$ cat src/rtl/bsg_fakeram_1rw_ctrl_if.sv
`default_nettype none
// ============================================================================
// Module   : bsg_fakeram_1rw_ctrl_if
// Brief    : Request, read-return and macro-pin bundle for the fakeram controller.
// Revision : 1.0
// ============================================================================
interface bsg_fakeram_1rw_ctrl_if #(
    parameter int WIDTH      = 32,
    parameter int ADDR_WIDTH = 10
);
    logic                  v_i;
    logic                  w_i;
    logic [ADDR_WIDTH-1:0] addr_i;
    logic [WIDTH-1:0]      data_i;
    logic [WIDTH-1:0]      mask_i;
    logic                  ready_o;
    logic                  v_o;
    logic [WIDTH-1:0]      data_o;
    logic                  yumi_i;
    logic                  sram_ce_o;
    logic                  sram_we_o;
    logic [ADDR_WIDTH-1:0] sram_addr_o;
    logic [WIDTH-1:0]      sram_wd_o;
    logic [WIDTH-1:0]      sram_mask_o;
    logic [WIDTH-1:0]      sram_rd_i;

    // Requester plus macro side of the controller.
    modport master (
        output v_i, w_i, addr_i, data_i, mask_i, yumi_i, sram_rd_i,
        input  ready_o, v_o, data_o, sram_ce_o, sram_we_o, sram_addr_o,
               sram_wd_o, sram_mask_o
    );

    modport slave (
        input  v_i, w_i, addr_i, data_i, mask_i, yumi_i, sram_rd_i,
        output ready_o, v_o, data_o, sram_ce_o, sram_we_o, sram_addr_o,
               sram_wd_o, sram_mask_o
    );
endinterface
`default_nettype wire

$ cat src/rtl/bsg_fakeram_1rw_ctrl.sv
`default_nettype none
// ============================================================================
// Module   : bsg_fakeram_1rw_ctrl
// Brief    : Valid/ready front end for a 1RW fakeram macro with a read-return skid FIFO.
// Revision : 1.0
// ============================================================================
module bsg_fakeram_1rw_ctrl #(
    parameter int WIDTH      = 32,
    parameter int ELS        = 1024,
    parameter int ADDR_WIDTH = 10,
    parameter int FIFO_ELS   = 2
) (
    input  wire logic             clk_i,
    input  wire logic             reset_n_i,
    bsg_fakeram_1rw_ctrl_if.slave bus
);
    localparam int CNT_W = $clog2(FIFO_ELS + 1);
    localparam int PTR_W = $clog2(FIFO_ELS);
    localparam logic [CNT_W:0]   c_fifo_els = (CNT_W + 1)'(FIFO_ELS);
    localparam logic [CNT_W-1:0] c_cnt_full = CNT_W'(FIFO_ELS);
    localparam logic [PTR_W-1:0] c_ptr_last = PTR_W'(FIFO_ELS - 1);

    generate
        if (ADDR_WIDTH != $clog2(ELS) || FIFO_ELS < 2) begin : g_param_check
            $error("bsg_fakeram_1rw_ctrl: inconsistent parameters");
        end
    endgenerate

    logic                 pend_r;
    logic [CNT_W-1:0]     cnt_r;
    logic [PTR_W-1:0]     wr_ptr_r;
    logic [PTR_W-1:0]     rd_ptr_r;
    logic [WIDTH-1:0]     fifo_mem [FIFO_ELS];

    logic [CNT_W:0]       occupancy;
    logic                 ready;
    logic                 accept;
    logic                 fifo_nonempty;
    logic                 push;
    logic                 pop;

    function automatic logic [PTR_W-1:0] ptr_next(input logic [PTR_W-1:0] p);
        return (p == c_ptr_last) ? '0 : p + PTR_W'(1);
    endfunction

    // Credits cover both buffered entries and the read still in the macro.
    always_comb begin
        occupancy     = {1'b0, cnt_r} + {{CNT_W{1'b0}}, pend_r};
        ready         = reset_n_i & (occupancy < c_fifo_els);
        accept        = bus.v_i & ready;
        fifo_nonempty = (cnt_r != '0);
        pop           = reset_n_i & bus.yumi_i & fifo_nonempty;
        push          = reset_n_i & pend_r & ~(~fifo_nonempty & bus.yumi_i);
    end

    assign bus.ready_o     = ready;
    assign bus.sram_ce_o   = accept;
    assign bus.sram_we_o   = accept & bus.w_i;
    assign bus.sram_addr_o = bus.addr_i;
    assign bus.sram_wd_o   = bus.data_i;
    assign bus.sram_mask_o = bus.w_i ? bus.mask_i : '0;
    assign bus.v_o         = reset_n_i & (fifo_nonempty | pend_r);
    // Empty FIFO means the macro output is the oldest outstanding read.
    assign bus.data_o      = fifo_nonempty ? fifo_mem[rd_ptr_r] : bus.sram_rd_i;

    always_ff @(posedge clk_i) begin
        if (!reset_n_i) begin
            pend_r   <= 1'b0;
            cnt_r    <= '0;
            wr_ptr_r <= '0;
            rd_ptr_r <= '0;
        end else begin
            pend_r <= accept & ~bus.w_i;
            if (push) begin
                wr_ptr_r <= ptr_next(wr_ptr_r);
            end
            if (pop) begin
                rd_ptr_r <= ptr_next(rd_ptr_r);
            end
            if (push && !pop) begin
                cnt_r <= cnt_r + CNT_W'(1);
            end else if (pop && !push) begin
                cnt_r <= cnt_r - CNT_W'(1);
            end
            assert (!(push && !pop && cnt_r == c_cnt_full))
                else $error("bsg_fakeram_1rw_ctrl: push into full read FIFO");
            assert (!(bus.yumi_i && !bus.v_o))
                else $error("bsg_fakeram_1rw_ctrl: yumi_i without v_o");
        end
    end

    always_ff @(posedge clk_i) begin
        if (push) begin
            fifo_mem[wr_ptr_r] <= bus.sram_rd_i;
        end
    end
endmodule
`default_nettype wire

$ cat src/flat_wrapper.sv
// flat-port wrapper written by rule: the top's interface ports become plain ports
module bsg_fakeram_1rw_ctrl_flat 
#(
    parameter int WIDTH      = 32,
    parameter int ELS        = 1024,
    parameter int ADDR_WIDTH = 10,
    parameter int FIFO_ELS   = 2
)
  (clk_i, reset_n_i, bus_v_i, bus_w_i, bus_addr_i, bus_data_i, bus_mask_i, bus_yumi_i, bus_sram_rd_i, bus_ready_o, bus_v_o, bus_data_o, bus_sram_ce_o, bus_sram_we_o, bus_sram_addr_o, bus_sram_wd_o, bus_sram_mask_o);
  bsg_fakeram_1rw_ctrl_if #(.WIDTH(WIDTH), .ADDR_WIDTH(ADDR_WIDTH)) bus_i ();
  input  wire logic clk_i;
  input  wire logic reset_n_i;
  input wire logic [$bits(bus_i.v_i)-1:0] bus_v_i;
  input wire logic [$bits(bus_i.w_i)-1:0] bus_w_i;
  input wire logic [$bits(bus_i.addr_i)-1:0] bus_addr_i;
  input wire logic [$bits(bus_i.data_i)-1:0] bus_data_i;
  input wire logic [$bits(bus_i.mask_i)-1:0] bus_mask_i;
  input wire logic [$bits(bus_i.yumi_i)-1:0] bus_yumi_i;
  input wire logic [$bits(bus_i.sram_rd_i)-1:0] bus_sram_rd_i;
  output wire logic [$bits(bus_i.ready_o)-1:0] bus_ready_o;
  output wire logic [$bits(bus_i.v_o)-1:0] bus_v_o;
  output wire logic [$bits(bus_i.data_o)-1:0] bus_data_o;
  output wire logic [$bits(bus_i.sram_ce_o)-1:0] bus_sram_ce_o;
  output wire logic [$bits(bus_i.sram_we_o)-1:0] bus_sram_we_o;
  output wire logic [$bits(bus_i.sram_addr_o)-1:0] bus_sram_addr_o;
  output wire logic [$bits(bus_i.sram_wd_o)-1:0] bus_sram_wd_o;
  output wire logic [$bits(bus_i.sram_mask_o)-1:0] bus_sram_mask_o;
  assign bus_i.v_i = bus_v_i;
  assign bus_i.w_i = bus_w_i;
  assign bus_i.addr_i = bus_addr_i;
  assign bus_i.data_i = bus_data_i;
  assign bus_i.mask_i = bus_mask_i;
  assign bus_i.yumi_i = bus_yumi_i;
  assign bus_i.sram_rd_i = bus_sram_rd_i;
  assign bus_ready_o = bus_i.ready_o;
  assign bus_v_o = bus_i.v_o;
  assign bus_data_o = bus_i.data_o;
  assign bus_sram_ce_o = bus_i.sram_ce_o;
  assign bus_sram_we_o = bus_i.sram_we_o;
  assign bus_sram_addr_o = bus_i.sram_addr_o;
  assign bus_sram_wd_o = bus_i.sram_wd_o;
  assign bus_sram_mask_o = bus_i.sram_mask_o;
  bsg_fakeram_1rw_ctrl #(.WIDTH(WIDTH), .ELS(ELS), .ADDR_WIDTH(ADDR_WIDTH), .FIFO_ELS(FIFO_ELS)) u_core (.clk_i(clk_i), .reset_n_i(reset_n_i), .bus(bus_i));
endmodule
$ cat config.mk
export PLATFORM = asap7
export DESIGN_NAME = bsg_fakeram_1rw_ctrl_flat
export DESIGN_NICKNAME = d
export VERILOG_FILES = /design/src/rtl/bsg_fakeram_1rw_ctrl_if.sv /design/src/rtl/bsg_fakeram_1rw_ctrl.sv /design/src/flat_wrapper.sv
export SDC_FILE = /design/constraint.sdc
export NUM_CORES = 1
export LEC_CHECK = 0
export ABC_CLOCK_PERIOD_IN_PS = 720
export BUFFER_PORTS_ARGS = -buffer_cell BUFx2_ASAP7_75t_R
export CORE_ASPECT_RATIO = 0.5
export CORE_MARGIN = 1.5
export CORE_UTILIZATION = 50
export CORNER = WC
export DETAILED_ROUTE_END_ITERATION = 10
export HOLD_SLACK_MARGIN = 3.0
export PLACE_DENSITY = 0.89
export RECOVER_POWER = 25
export SLEW_MARGIN = 10
export SYNTH_ARGS = -nofsm -noshare
export SYNTH_HDL_FRONTEND = slang
export SYNTH_SLANG_ARGS = --single-unit
$ cat constraint.sdc
# times in ps, capacitances in fF
create_clock -name clk_i -period 720 [get_ports clk_i]
set_clock_uncertainty 5 [all_clocks]
set_input_delay 144 -clock clk_i [delete_from_list [all_inputs] [get_ports clk_i]]
set_output_delay 144 -clock clk_i [all_outputs]
set_load 2 [all_outputs]
# == Word level (Yosys, flattened, before mapping) ==
# Memories as Yosys holds them, arrays and structs flattened. A register that Yosys moved wholly into a read port is not among the register bits.
# Cells that the tools add are included.
# word_totals
ff_bits,5
ramBits,64
in_bits,111
out_inout_bits,110
n_memories,1
# mem_list
memory,depth,width,rd,rd_clocked_by_memory_dff,wr,line_no,source
u_core.fifo_mem,2,32,1,1,1,bsg_fakeram_1rw_ctrl.sv:33,logic [WIDTH-1:0] fifo_mem [FIFO_ELS];
# op_classes
add_sub_neg,5
order_cmp,1
muxes,10
bitwise,14
reduce_logical,6
# ops
cell,count
$mux 32,2
$and 1x1->1,10
$mux 1,6
$mux 2,2
$reduce_bool 2->1,2
$add 2x1->3,1
$lt 3x2->1 const B,1
$not 1->1,3
$add 1x1->1 const B,2
$add 2x1->2 const B,1
$logic_and 1x1->1,2
$logic_not 1->1,2
$sub 2x1->2 const B,1
$or 1x1->1,1

# == Longest topological paths before layout ==
# Gate-level depths: netlist of run 1.
# depth
ltp_word,9
mapped_depth,7

# == Worst setup path after synthesis of run 1 ==
# OpenSTA, ideal clock, no wires.
# synth_timing
kind,input-to-output
start,input port reset_n_i
end,output port bus_sram_ce_o
arrival_ps,307.1
required_ps,571.0
slack_ps,263.9
stages,4
path_buffers,2
path_cell_list,BUFx3 > OA211x2 > BUFx2 > AND2x2
# synth_via
elab_chain_len,2
# synth_rtl
element,line_no,source
"start, declared",flat_wrapper.sv:12,input wire logic reset_n_i;
$and 1x1->1,bsg_fakeram_1rw_ctrl.sv:49,ready = reset_n_i & (occupancy < c_fifo_els);
net bus_ready_o,flat_wrapper.sv:20,output wire logic [$bits(bus_i.ready_o)-1:0] bus_ready_o;
$and 1x1->1,bsg_fakeram_1rw_ctrl.sv:50,accept = bus.v_i & ready;
"end, declared",flat_wrapper.sv:23,output wire logic [$bits(bus_i.sram_ce_o)-1:0] bus_sram_ce_o;
# The timed path passes the listed nets, and every way through them passes these cells.

# == Worst setup path in the final report of run 1 ==
# layout_timing
start,register u_core.cnt_r[1]
end,output port bus_data_o[15]
# layout_via
elab_chain_len,2
# layout_rtl
element,line_no,source
"start, declared",bsg_fakeram_1rw_ctrl.sv:30,logic [CNT_W-1:0] cnt_r;
"start signal, assigned",bsg_fakeram_1rw_ctrl.sv:81,cnt_r <= cnt_r + CNT_W'(1);
"start signal, assigned",bsg_fakeram_1rw_ctrl.sv:83,cnt_r <= cnt_r - CNT_W'(1);
$reduce_bool 2->1,bsg_fakeram_1rw_ctrl.sv:51,fifo_nonempty = (cnt_r != '0);
$mux 32,bsg_fakeram_1rw_ctrl.sv:64,assign bus.data_o = fifo_nonempty ? fifo_mem[rd_ptr_r] : bus.sram_rd_i;
"end, declared",flat_wrapper.sv:22,output wire logic [$bits(bus_i.data_o)-1:0] bus_data_o;
# Every way passes these cells.

==> results.py, run 1 <==
metrics = {
    "grt": {
        "grt_max_degree": 60,
        "grt_pass1_vias": 4147,
        "grt_overflow": 0,
        "grt_pass1_wl_um": 2130,
        "track_usage_pct": 8.48,
    },
    "yosys": {
        "ys_seq_elements": 70,
        "syn_area_um2": 58.2,
        "yosysUniqueCellTypes": 22,
        "synth_nets": 586,
        "ys_top_cells_by_area": "DFFHQNx1 35%, OA21x2 12%, BUFx2 8.8%",
        "avgSynthCellArea_um2": 0.123,
        "yosys_warnings": 1,
        "synth.top_cell.area_share_pct": 35.0,
        "yosysTopAreaCell": "DFFHQNx1",
        "synthCells": 475,
        "yosysSeqAreaShare_pct": 35.0,
    },
    "sta": {
        "hold_ws_ps": 73.4,
        "setup_viol": 0,
        "rsz0062_at_grt": "no",
        "worst-slew-pin-transition_ps": 231,
        "finalWorstSetupSlack_ps": 71.0,
        "period_share_pct": 90.1,
        "finalHoldViolations": 0,
        "setup-tns-final_ps": 0,
        "max_slew_margin_pct": 27.7,
        "fmax_mhz": 1540,
        "fin_crit_ps": 649,
        "drv_slew": 0,
    },
    "pwr": {
        "cellPowerDensity_nw_per_um2": 3990,
        "peakVddDrop_uv": 1250,
        "p_leak_nw": 769,
        "design_power_total_mw": 0.257,
        "pwr-share-comb_pct": 25.9,
        "p_clk_share_pct": 24.7,
        "power_switching_mw": 0.0717,
        "pwr-share-seq_pct": 49.5,
        "internal_power_mw": 0.185,
        "p_sw_share_pct": 27.9,
    },
    "worst_setup_path": {
        "path_delay_family": "compound AO/OA/AOI/OAI gates",
        "cp.arrival_ps": 500,
        "end_kind": "primary output",
        "slowest_stage": "DFFHQNx1",
        "worstPathRequired_ps": 571,
        "path_cells": "NAND2x1, BUFx2, OA211x2, AO21x1, BUFx2",
        "crit_fanout": 35,
        "cp-start-kind": "flop",
        "worst-setup-path-type": "reg2out",
        "cp_num_buf_inv": 2,
        "crit_top_cell": "BUFx2",
        "slowest_delay_ps": 127,
    },
    "final_layout": {
        "nets": 652,
        "final_area_um2": 64.4,
        "multi_input_area_um2": 28.6,
        "utilization_pct": 58.1,
        "register_area_um2": 20.5,
        "nFillCells": 588,
        "diodes": 0,
        "layout-drive-gt1-share_pct": 55.3,
        "syn_to_final_growth_pct": 10.6,
        "fin_cells": 600,
    },
    "cts": {
        "root_buffer": "BUFx4",
        "cts_buffers": 9,
        "cts_buffer_depth": 2,
        "post_cts_resized": 0,
        "path_clk_slew_ps": 33,
        "cts_setup_buffers": 0,
        "cts.sinks": 70,
        "cts_max_level": 3,
        "clock_latency_ps": 91,
        "cts_hold_buf": 0,
        "cts_tree": "built",
    },
    "placed_design": {
        "place_area_um2": 62.7,
        "post-place-ws_ps": 182,
        "portBuffers": 136,
        "hpwl_um": 1000,
        "place_congestion": 0.585,
        "placed_cells": 584,
    },
    "die": {
        "die_x_um": 18.3,
        "fp.coreArea_um2": 111,
        "die-area_um2": 194,
        "pin_count": 221,
        "start_util_pct": 52.5,
        "rows": 27,
        "die_y_um": 10.6,
    },
    "routing": {
        "vias": 4448,
        "ant_nets": 0,
        "drtIter0Drc": 110,
        "drc": 0,
        "first_pass_iters": 4,
        "viasPerCell": 7.41,
        "wirelength_um": 1370,
        "wl_per_cell_um": 2.28,
    },
    "run": {
        "cap_violations": 0,
    },
    "run_status": {
        "outcome": "completed",
    },
    "min_path": {
        "hp-class": "in2reg",
    },
}
-- cell usage in the layout (no fill, tap or decap) --
master,Yosys,final
NAND2x1,35,35
AND2x2,35,35
AO21x1,34,34
OAI21x1,34,34
OR4x1,33,33
AOI21x1,1,1
BUFx2,70,139
AO31x2,1,1
BUFx6f,3,1
BUFx4f,1,1
INVx2,1,1
BUFx3,8,1
OA211x2,34,34
OA21x2,67,67
DFFHQNx3,0,1
BUFx10,0,2
INVx1,35,35
INVx3,0,3
OR2x2,2,2
BUFx5,0,1
XOR2x2,1,1
DFFHQNx2,0,1
DFFHQNx1,70,68
AND4x1,1,1
INVx5,0,1
NOR3x2,1,1
BUFx4,0,9
AND3x1,3,3
-- path summary, 6_finish.rpt --
kind,from,end,slack (ps),cells past startpoint
setup / recovery,u_core.cnt_r[1],bus_data_o[15],71,5
hold / removal,bus_v_i,u_core.pend_r,73,2
setup reg to reg,u_core.wr_ptr_r,u_core.fifo_mem[0][13],257,3
hold reg to reg,u_core.fifo_mem[1][15],u_core.fifo_mem[1][15],96,2
-- Yosys cell counts --
| cell | count |
|---|---|
| AND2x2 | 35 |
| AND3x1 | 3 |
| AND4x1 | 1 |
| AO21x1 | 34 |
| AO31x2 | 1 |
| AOI21x1 | 1 |
| BUFx12f | 5 |
| BUFx2 | 70 |
| BUFx3 | 8 |
| BUFx4f | 1 |
| BUFx6f | 3 |
| DFFHQNx1 | 70 |
| INVx1 | 35 |
| INVx2 | 1 |
| NAND2x1 | 35 |
| NOR3x2 | 1 |
| OA211x2 | 34 |
| OA21x2 | 67 |
| OAI21x1 | 34 |
| OR2x2 | 2 |
| OR4x1 | 33 |
| XOR2x2 | 1 |
-- metal layers --
metal | part of all wire, % | GRT usage, % | up-vias | routed length (µm)
M7 | 0.22 | 0.214 | - | 3
M6 | 0.15 | 0.0953 | 2 | 2
M5 | 10 | 5.81 | 4 | 140
M4 | 17 | 6.08 | 142 | 226
M3 | 41 | 14.6 | 358 | 561
M2 | 32 | 15.5 | 2228 | 435
M1 | - | - | 1714 | -
-- logic make-up (layout without fill, tap and decap cells) --
family / Yosys count / in the layout / share of synthesized area, %
buf+inv: 123 / 194 / 15.9
flops: 70 / 70 / 35.0
xor+xnor: 1 / 1 / 0.275
compound gates: 171 / 171 / 31.1
simple gates: 110 / 110 / 17.7
-- final cells by class --
| type | count | area share (%) |
|---|---|---|
| clock buffer | 12 | 2.24 |
| clock inverter | 4 | 0.498 |
| inverter | 36 | 2.47 |
| multi-input combinational | 282 | 44.3 |
| sequential | 70 | 31.7 |
| tap | 54 | 2.44 |
| timing repair buffer | 142 | 16.3 |
-- worst register-to-register path: cells and delay by family (launching register included) --
family	cells	stage delay, ps
compound gates	1	68
flops	1	189
simple gates	2	181
-- registers in the layout (all words and copies together) (netlist names), named ones only --
register and cells:
u_core.cnt_r 2, u_core.pend_r 1, u_core.wr_ptr_r 1, u_core.fifo_mem 64
u_core.rd_ptr_r 1
-- power groups by stage --
| stage | clock network, mW | registers (mW) | logic [mW] |
|---|---|---|---|
| floorplan | 0 | 0.129 | 0.0580 |
| global placement | 0 | 0.130 | 0.0658 |
| detailed placement | 0 | 0.131 | 0.0666 |
| CTS | 0.0637 | 0.127 | 0.0669 |
| global route | 0.0664 | 0.128 | 0.0701 |
| finish | 0.0634 | 0.127 | 0.0665 |
Power figures use the tool's default switching activity.
==> run 2: changes to the inputs <==
--- a/config.mk
+++ b/config.mk
@@ -11,10 +11,12 @@
 export CORE_MARGIN = 1.5
 export CORE_UTILIZATION = 50
 export CORNER = WC
+export CTS_BUF_LIST = BUFx8_ASAP7_75t_R
 export DETAILED_ROUTE_END_ITERATION = 10
 export HOLD_SLACK_MARGIN = 3.0
 export PLACE_DENSITY = 0.89
 export RECOVER_POWER = 25
+export SKIP_CTS_REPAIR_TIMING = 1
 export SLEW_MARGIN = 10
 export SYNTH_ARGS = -nofsm -noshare
 export SYNTH_HDL_FRONTEND = slang
--- a/constraint.sdc
+++ b/constraint.sdc
@@ -3,4 +3,4 @@
 set_clock_uncertainty 5 [all_clocks]
 set_input_delay 144 -clock clk_i [delete_from_list [all_inputs] [get_ports clk_i]]
 set_output_delay 144 -clock clk_i [all_outputs]
-set_load 2 [all_outputs]
+set_load 0.5 [all_outputs]
==> run 2 against run 1 <==
Die area stayed put; register-to-register slack got worse by 44 ps; clock power grew 8.5%; flip-flop and latch count is the same; worst setup slack better by 8.8 ps; worst hold slack better by 20 ps; global-route usage about the same; non-clock buffer count unchanged; combinational power is 5.3% lower; core utilization rose by 0.17 points; critical path depth unchanged; largest cell class unchanged; largest power group unchanged.
==> results.py, run 2 (synthesized netlist as in run 1, its figures left out) <==
metrics = {
    "sta": {
        "setup-tns-final_ps": 0,
        "rsz0062_at_grt": "no",
        "period_share_pct": 88.9,
        "fin_crit_ps": 640,
        "drv_slew": 0,
        "finalHoldViolations": 0,
        "worst-slew-pin-transition_ps": 239,
        "fmax_mhz": 1560,
        "setup_viol": 0,
        "max_slew_margin_pct": 25.2,
        "hold_ws_ps": 93.2,
    },
    "worst_setup_path": {
        "worstPathRequired_ps": 571,
        "cp.arrival_ps": 491,
        "crit_start": "u_core.cnt_r[0]",
        "worstReg2RegEnd": "u_core.fifo_mem[1][22]",
        "slowest_stage": "DFFHQNx1",
        "path_cells": "NAND2x1, BUFx2, OA211x2, AO21x1, BUFx2",
        "reg2reg_setup_slack_ps": 214,
        "slowest_delay_ps": 123,
        "cp-start-kind": "flop",
        "r2r_start": "u_core.cnt_r[1]",
        "end_kind": "primary output",
        "crit_top_cell": "BUFx2",
        "crit_fanout": 31,
        "worst-setup-path-type": "reg2out",
        "r2r_cells": 4,
    },
    "cts": {
        "cts_tree": "built",
        "cts_buffers": 9,
        "cts_max_level": 3,
        "path_clk_slew_ps": 21,
        "cts.sinks": 70,
        "root_buffer": "BUFx8",
        "clock_latency_ps": 75,
        "cts_buffer_depth": 2,
    },
    "grt": {
        "grt_pass1_wl_um": 2120,
        "track_usage_pct": 8.44,
        "grt_pass1_vias": 4168,
        "grt_max_degree": 45,
        "grt_overflow": 0,
    },
    "pwr": {
        "cellPowerDensity_nw_per_um2": 4020,
        "design_power_total_mw": 0.260,
        "peakVddDrop_uv": 1240,
        "p_leak_nw": 771,
    },
    "placed_design": {
        "portBuffers": 136,
        "hpwl_um": 1010,
        "place_congestion": 0.592,
    },
    "routing": {
        "ant_nets": 0,
        "wl_per_cell_um": 2.29,
        "wirelength_um": 1370,
        "viasPerCell": 7.53,
        "drc": 0,
        "first_pass_iters": 4,
        "vias": 4518,
        "drtIter0Drc": 103,
    },
    "final_layout": {
        "reg.largest.list": "u_core.fifo_mem x64, u_core.cnt_r x2",
        "top_register": "u_core.fifo_mem",
        "syn_to_final_growth_pct": 11.0,
        "most-common-layout-cells": "140 x BUFx2, 68 x DFFHQNx1, 67 x OA21x2, 40 x INVx1",
        "final_common_cell": "BUFx2",
        "diodes": 0,
        "layout-drive-gt1-share_pct": 54.4,
        "nets": 652,
        "largest_register_ffs": 64,
    },
    "die": {
        "fp.coreArea_um2": 111,
        "rows": 27,
        "start_util_pct": 52.5,
        "die_y_um": 10.6,
        "die-area_um2": 194,
        "pin_count": 221,
        "die_x_um": 18.3,
    },
    "min_path": {
        "hp-class": "in2reg",
        "hold_path_startpoint": "bus_v_i",
        "holdPathEnd": "u_core.pend_r",
        "whs_path_depth": 2,
    },
    "run_status": {
        "outcome": "completed",
    },
    "run": {
        "cap_violations": 0,
    },
}
[run 2: changes by cell type in the layout (fill, tap and decap cells not counted)]
| cell | delta |
|---|---|
| BUFx2 | +1 |
| BUFx10 | -2 |
| INVx5 | -1 |
| INVx3 | -3 |
| BUFx8 | +10 |
| BUFx4 | -9 |
| BUFx6f | -1 |
| BUFx4f | -1 |
| INVx2 | +1 |
| INVx1 | +5 |
[run 2: final cells by class]
cell class                      instances  area (µm²)
Clock buffer                           10        1.75
Sequential cell                        70        20.5
Multi-Input combinational cell        282        28.6
Inverter                               36        1.59
Fill cell                             535        46.4
Tap cell                               54        1.57
Timing Repair Buffer                  142        10.4
Clock inverter                          6       0.277
[run 2: worst max path at each step]
stage,endpoint,slack [ps],cells after the start
3_3_place_gp,bus_data_o[31],173,5
3_5_place_dp,bus_data_o[16],170,5
4_1_cts,bus_data_o[16],85,5
2_1_floorplan,bus_sram_ce_o,276,4
6_report,bus_data_o[10],80,5
5_1_grt,bus_data_o[10],63,5
[run 2: critical path: cells and delay by family (launching register included)]
kind	cells	cell delay, ps
buffers and inverters	2	115
AOI/OAI and AO/OA	2	124
and+or+nand+nor	1	44
DFF	1	123
[run 2: per-layer routing]
metal | routed length (µm) | share of wire [%] | up-vias | track usage, %
M5 | 144 | 10 | 0 | 5.51
M6 | 0 | 0 | 0 | 0
M2 | 428 | 31 | 2301 | 15.4
M7 | 0 | 0 | - | 0
M1 | - | - | 1714 | -
M3 | 570 | 42 | 346 | 14.6
M4 | 230 | 17 | 157 | 6.51
[run 2: through the flow]
step | util (%) | setup slack [ps] | std cells | cell area (µm²)
2_1_floorplan | - | 276 | 475 | 58.2
3_3_place_gp | 56.4 | 173 | 584 | 62.6
3_5_place_dp | 56.4 | 170 | 584 | 62.6
4_1_cts | 58.2 | 84.7 | 600 | 64.6
5_1_grt | 58.2 | 63.4 | 600 | 64.6
6_report | 58.2 | 79.8 | 600 | 64.6
[run 2: power by group]
part	internal, mW	switching, mW	leakage (nW)
logic	0.0385	0.0240	516
clock network	0.0380	0.0307	35.5
registers	0.116	0.0116	220
==> run 3: changes to the inputs <==
--- a/config.mk
+++ b/config.mk
@@ -11,7 +11,7 @@
 export CORE_MARGIN = 1.5
 export CORE_UTILIZATION = 50
 export CORNER = WC
-export CTS_BUF_LIST = BUFx8_ASAP7_75t_R
+export CTS_CLUSTER_SIZE = 16
 export DETAILED_ROUTE_END_ITERATION = 10
 export HOLD_SLACK_MARGIN = 3.0
 export PLACE_DENSITY = 0.89
==> run 3 against run 2 <==
Combinational power hardly changed; register-to-register slack got worse by 6 ps; non-clock buffer count unchanged; die area stayed put; count of clock-buffer cells in the layout grew 6; sequential share of layout area up 0.21 points; critical path depth unchanged; total power shrank 4.1%; sequential power barely moved; worst hold slack got worse by 18 ps; flip-flop and latch count stayed put; critical path type unchanged.
==> results.py, run 3 (synthesized netlist as in run 1, its figures left out) <==
metrics = {
    "die": {
        "pin_count": 221,
        "start_util_pct": 52.5,
        "die_y_um": 10.6,
        "die-area_um2": 194,
        "fp.coreArea_um2": 111,
        "rows": 27,
        "die_x_um": 18.3,
    },
    "sta": {
        "setup_viol": 0,
        "finalHoldViolations": 0,
        "drv_slew": 0,
        "rsz0062_at_grt": "no",
        "fin_crit_ps": 657,
        "fmax_mhz": 1520,
        "period_share_pct": 91.3,
        "setup-tns-final_ps": 0,
        "worst-slew-pin-transition_ps": 235,
        "max_slew_margin_pct": 26.6,
    },
    "final_layout": {
        "layout-drive-gt1-share_pct": 55.3,
        "syn_to_final_growth_pct": 10.2,
        "nets": 652,
        "utilization_pct": 57.8,
        "diodes": 0,
        "most-common-layout-cells": "145 x BUFx2, 68 x DFFHQNx1, 67 x OA21x2",
        "reg.largest.list": "u_core.fifo_mem x64, u_core.cnt_r x2",
        "final_common_cell": "BUFx2",
        "top_register": "u_core.fifo_mem",
        "fin_cells": 600,
        "largest_register_ffs": 64,
    },
    "worst_setup_path": {
        "crit_top_cell": "BUFx2",
        "end_kind": "primary output",
        "worstReg2RegEnd": "u_core.fifo_mem[1][22]",
        "path_cells": "NAND2x1, BUFx2, OA211x2, AO21x1, BUFx2",
        "worst-setup-path-type": "reg2out",
        "worstPathRequired_ps": 571,
        "cp.arrival_ps": 508,
        "slowest_delay_ps": 126,
        "r2r_start": "u_core.cnt_r[1]",
        "cp-start-kind": "flop",
        "slowest_stage": "DFFHQNx1",
        "r2r_cells": 4,
        "crit_fanout": 31,
        "reg2reg_setup_slack_ps": 208,
    },
    "pwr": {
        "pwr-share-comb_pct": 25.3,
        "internal_power_mw": 0.183,
        "p_clk_share_pct": 23.6,
        "p_sw_share_pct": 26.1,
        "peakVddDrop_uv": 1240,
        "p_leak_nw": 762,
        "power_switching_mw": 0.0648,
        "cellPowerDensity_nw_per_um2": 3870,
        "pwr-share-seq_pct": 51.1,
    },
    "routing": {
        "viasPerCell": 7.39,
        "drtIter0Drc": 107,
        "first_pass_iters": 4,
        "wl_per_cell_um": 2.27,
        "ant_nets": 0,
        "drc": 0,
        "wirelength_um": 1360,
        "vias": 4431,
    },
    "run": {
        "cap_violations": 0,
    },
    "grt": {
        "track_usage_pct": 8.48,
        "grt_pass1_wl_um": 2120,
        "grt_overflow": 0,
        "grt_max_degree": 45,
        "grt_pass1_vias": 4140,
    },
    "min_path": {
        "holdPathEnd": "u_core.pend_r",
        "hp-class": "in2reg",
        "whs_path_depth": 2,
        "hold_path_startpoint": "bus_v_i",
    },
    "cts": {
        "root_buffer": "BUFx4",
        "cts_buffer_depth": 2,
        "cts_max_level": 3,
        "path_clk_slew_ps": 31,
        "cts_buffers": 9,
        "cts.sinks": 70,
        "clock_latency_ps": 91,
        "cts_tree": "built",
    },
    "placed_design": {
        "place_congestion": 0.592,
        "placed_cells": 584,
        "portBuffers": 136,
        "hpwl_um": 1010,
    },
    "run_status": {
        "outcome": "completed",
    },
}
[run 3: changes by cell type in the layout (fill, tap and decap cells not counted)]
| cell | change |
|---|---|
| BUFx4f | +1 |
| BUFx8 | -10 |
| BUFx4 | +9 |
| BUFx2 | +5 |
| BUFx10 | +1 |
| INVx1 | -5 |
| INVx2 | -1 |
[run 3: stage by stage]
step / cell area, µm² / setup WS, ps / hold WS [ps] / total power [mW]
after global routing: 64.2 / 40.8 / 69.1 / 0.257
after global placement: 62.6 / 173 / 94.6 / 0.192
after detailed placement: 62.6 / 170 / 95.3 / 0.193
final: 64.2 / 62.5 / 74.7 / 0.249
after CTS: 64.2 / 64.6 / 72.1 / 0.249
after floorplan: 58.2 / 276 / 91.0 / 0.181
[run 3: layout make-up]
type                       count  area [µm²]
clock buffer                  16        1.60
sequential                    70        20.5
tap                           54        1.57
fill                         541        46.8
multi-input combinational    282        28.6
inverter                      36        1.59
timing repair buffer         142        10.4
[run 3: worst max path at each step]
stage                                from        endpoint  slack, ps
after CTS                 u_core.cnt_r[0]  bus_data_o[16]         65
final                     u_core.cnt_r[0]  bus_data_o[10]         63
after floorplan                 reset_n_i   bus_sram_ce_o        276
after global placement    u_core.cnt_r[0]  bus_data_o[31]        173
after detailed placement  u_core.cnt_r[0]  bus_data_o[16]        170
after global routing      u_core.cnt_r[0]  bus_data_o[10]         41
[run 3: power by group through the flow]
stage | clock network, mW | logic, mW | registers (mW)
detailed placement | 0 | 0.0629 | 0.130
global route | 0.0620 | 0.0666 | 0.128
finish | 0.0587 | 0.0629 | 0.127
floorplan | 0 | 0.0524 | 0.129
global placement | 0 | 0.0620 | 0.130
CTS | 0.0591 | 0.0632 | 0.127
[run 3: worst max-delay path, delay by kind of cell (launching register included)]
| kind | cells | cell delay (ps) |
|---|---|---|
| AOI/OAI and AO/OA | 2 | 124 |
| buffers and inverters | 2 | 116 |
| and+or+nand+nor | 1 | 44 |
| DFF | 1 | 126 |
[run 3: metal layers]
layer  routed length [µm]  vias to the layer above  share of wire [%]  global-route usage [%]
M7                      0                        -                  0                       0
M6                      0                        0                  0                       0
M5                    145                        0                 11                    5.40
M4                    229                      154                 17                    6.79
M3                    560                      325                 41                    14.7
M2                    429                     2238                 31                    15.3
M1                      -                     1714                  -                       -
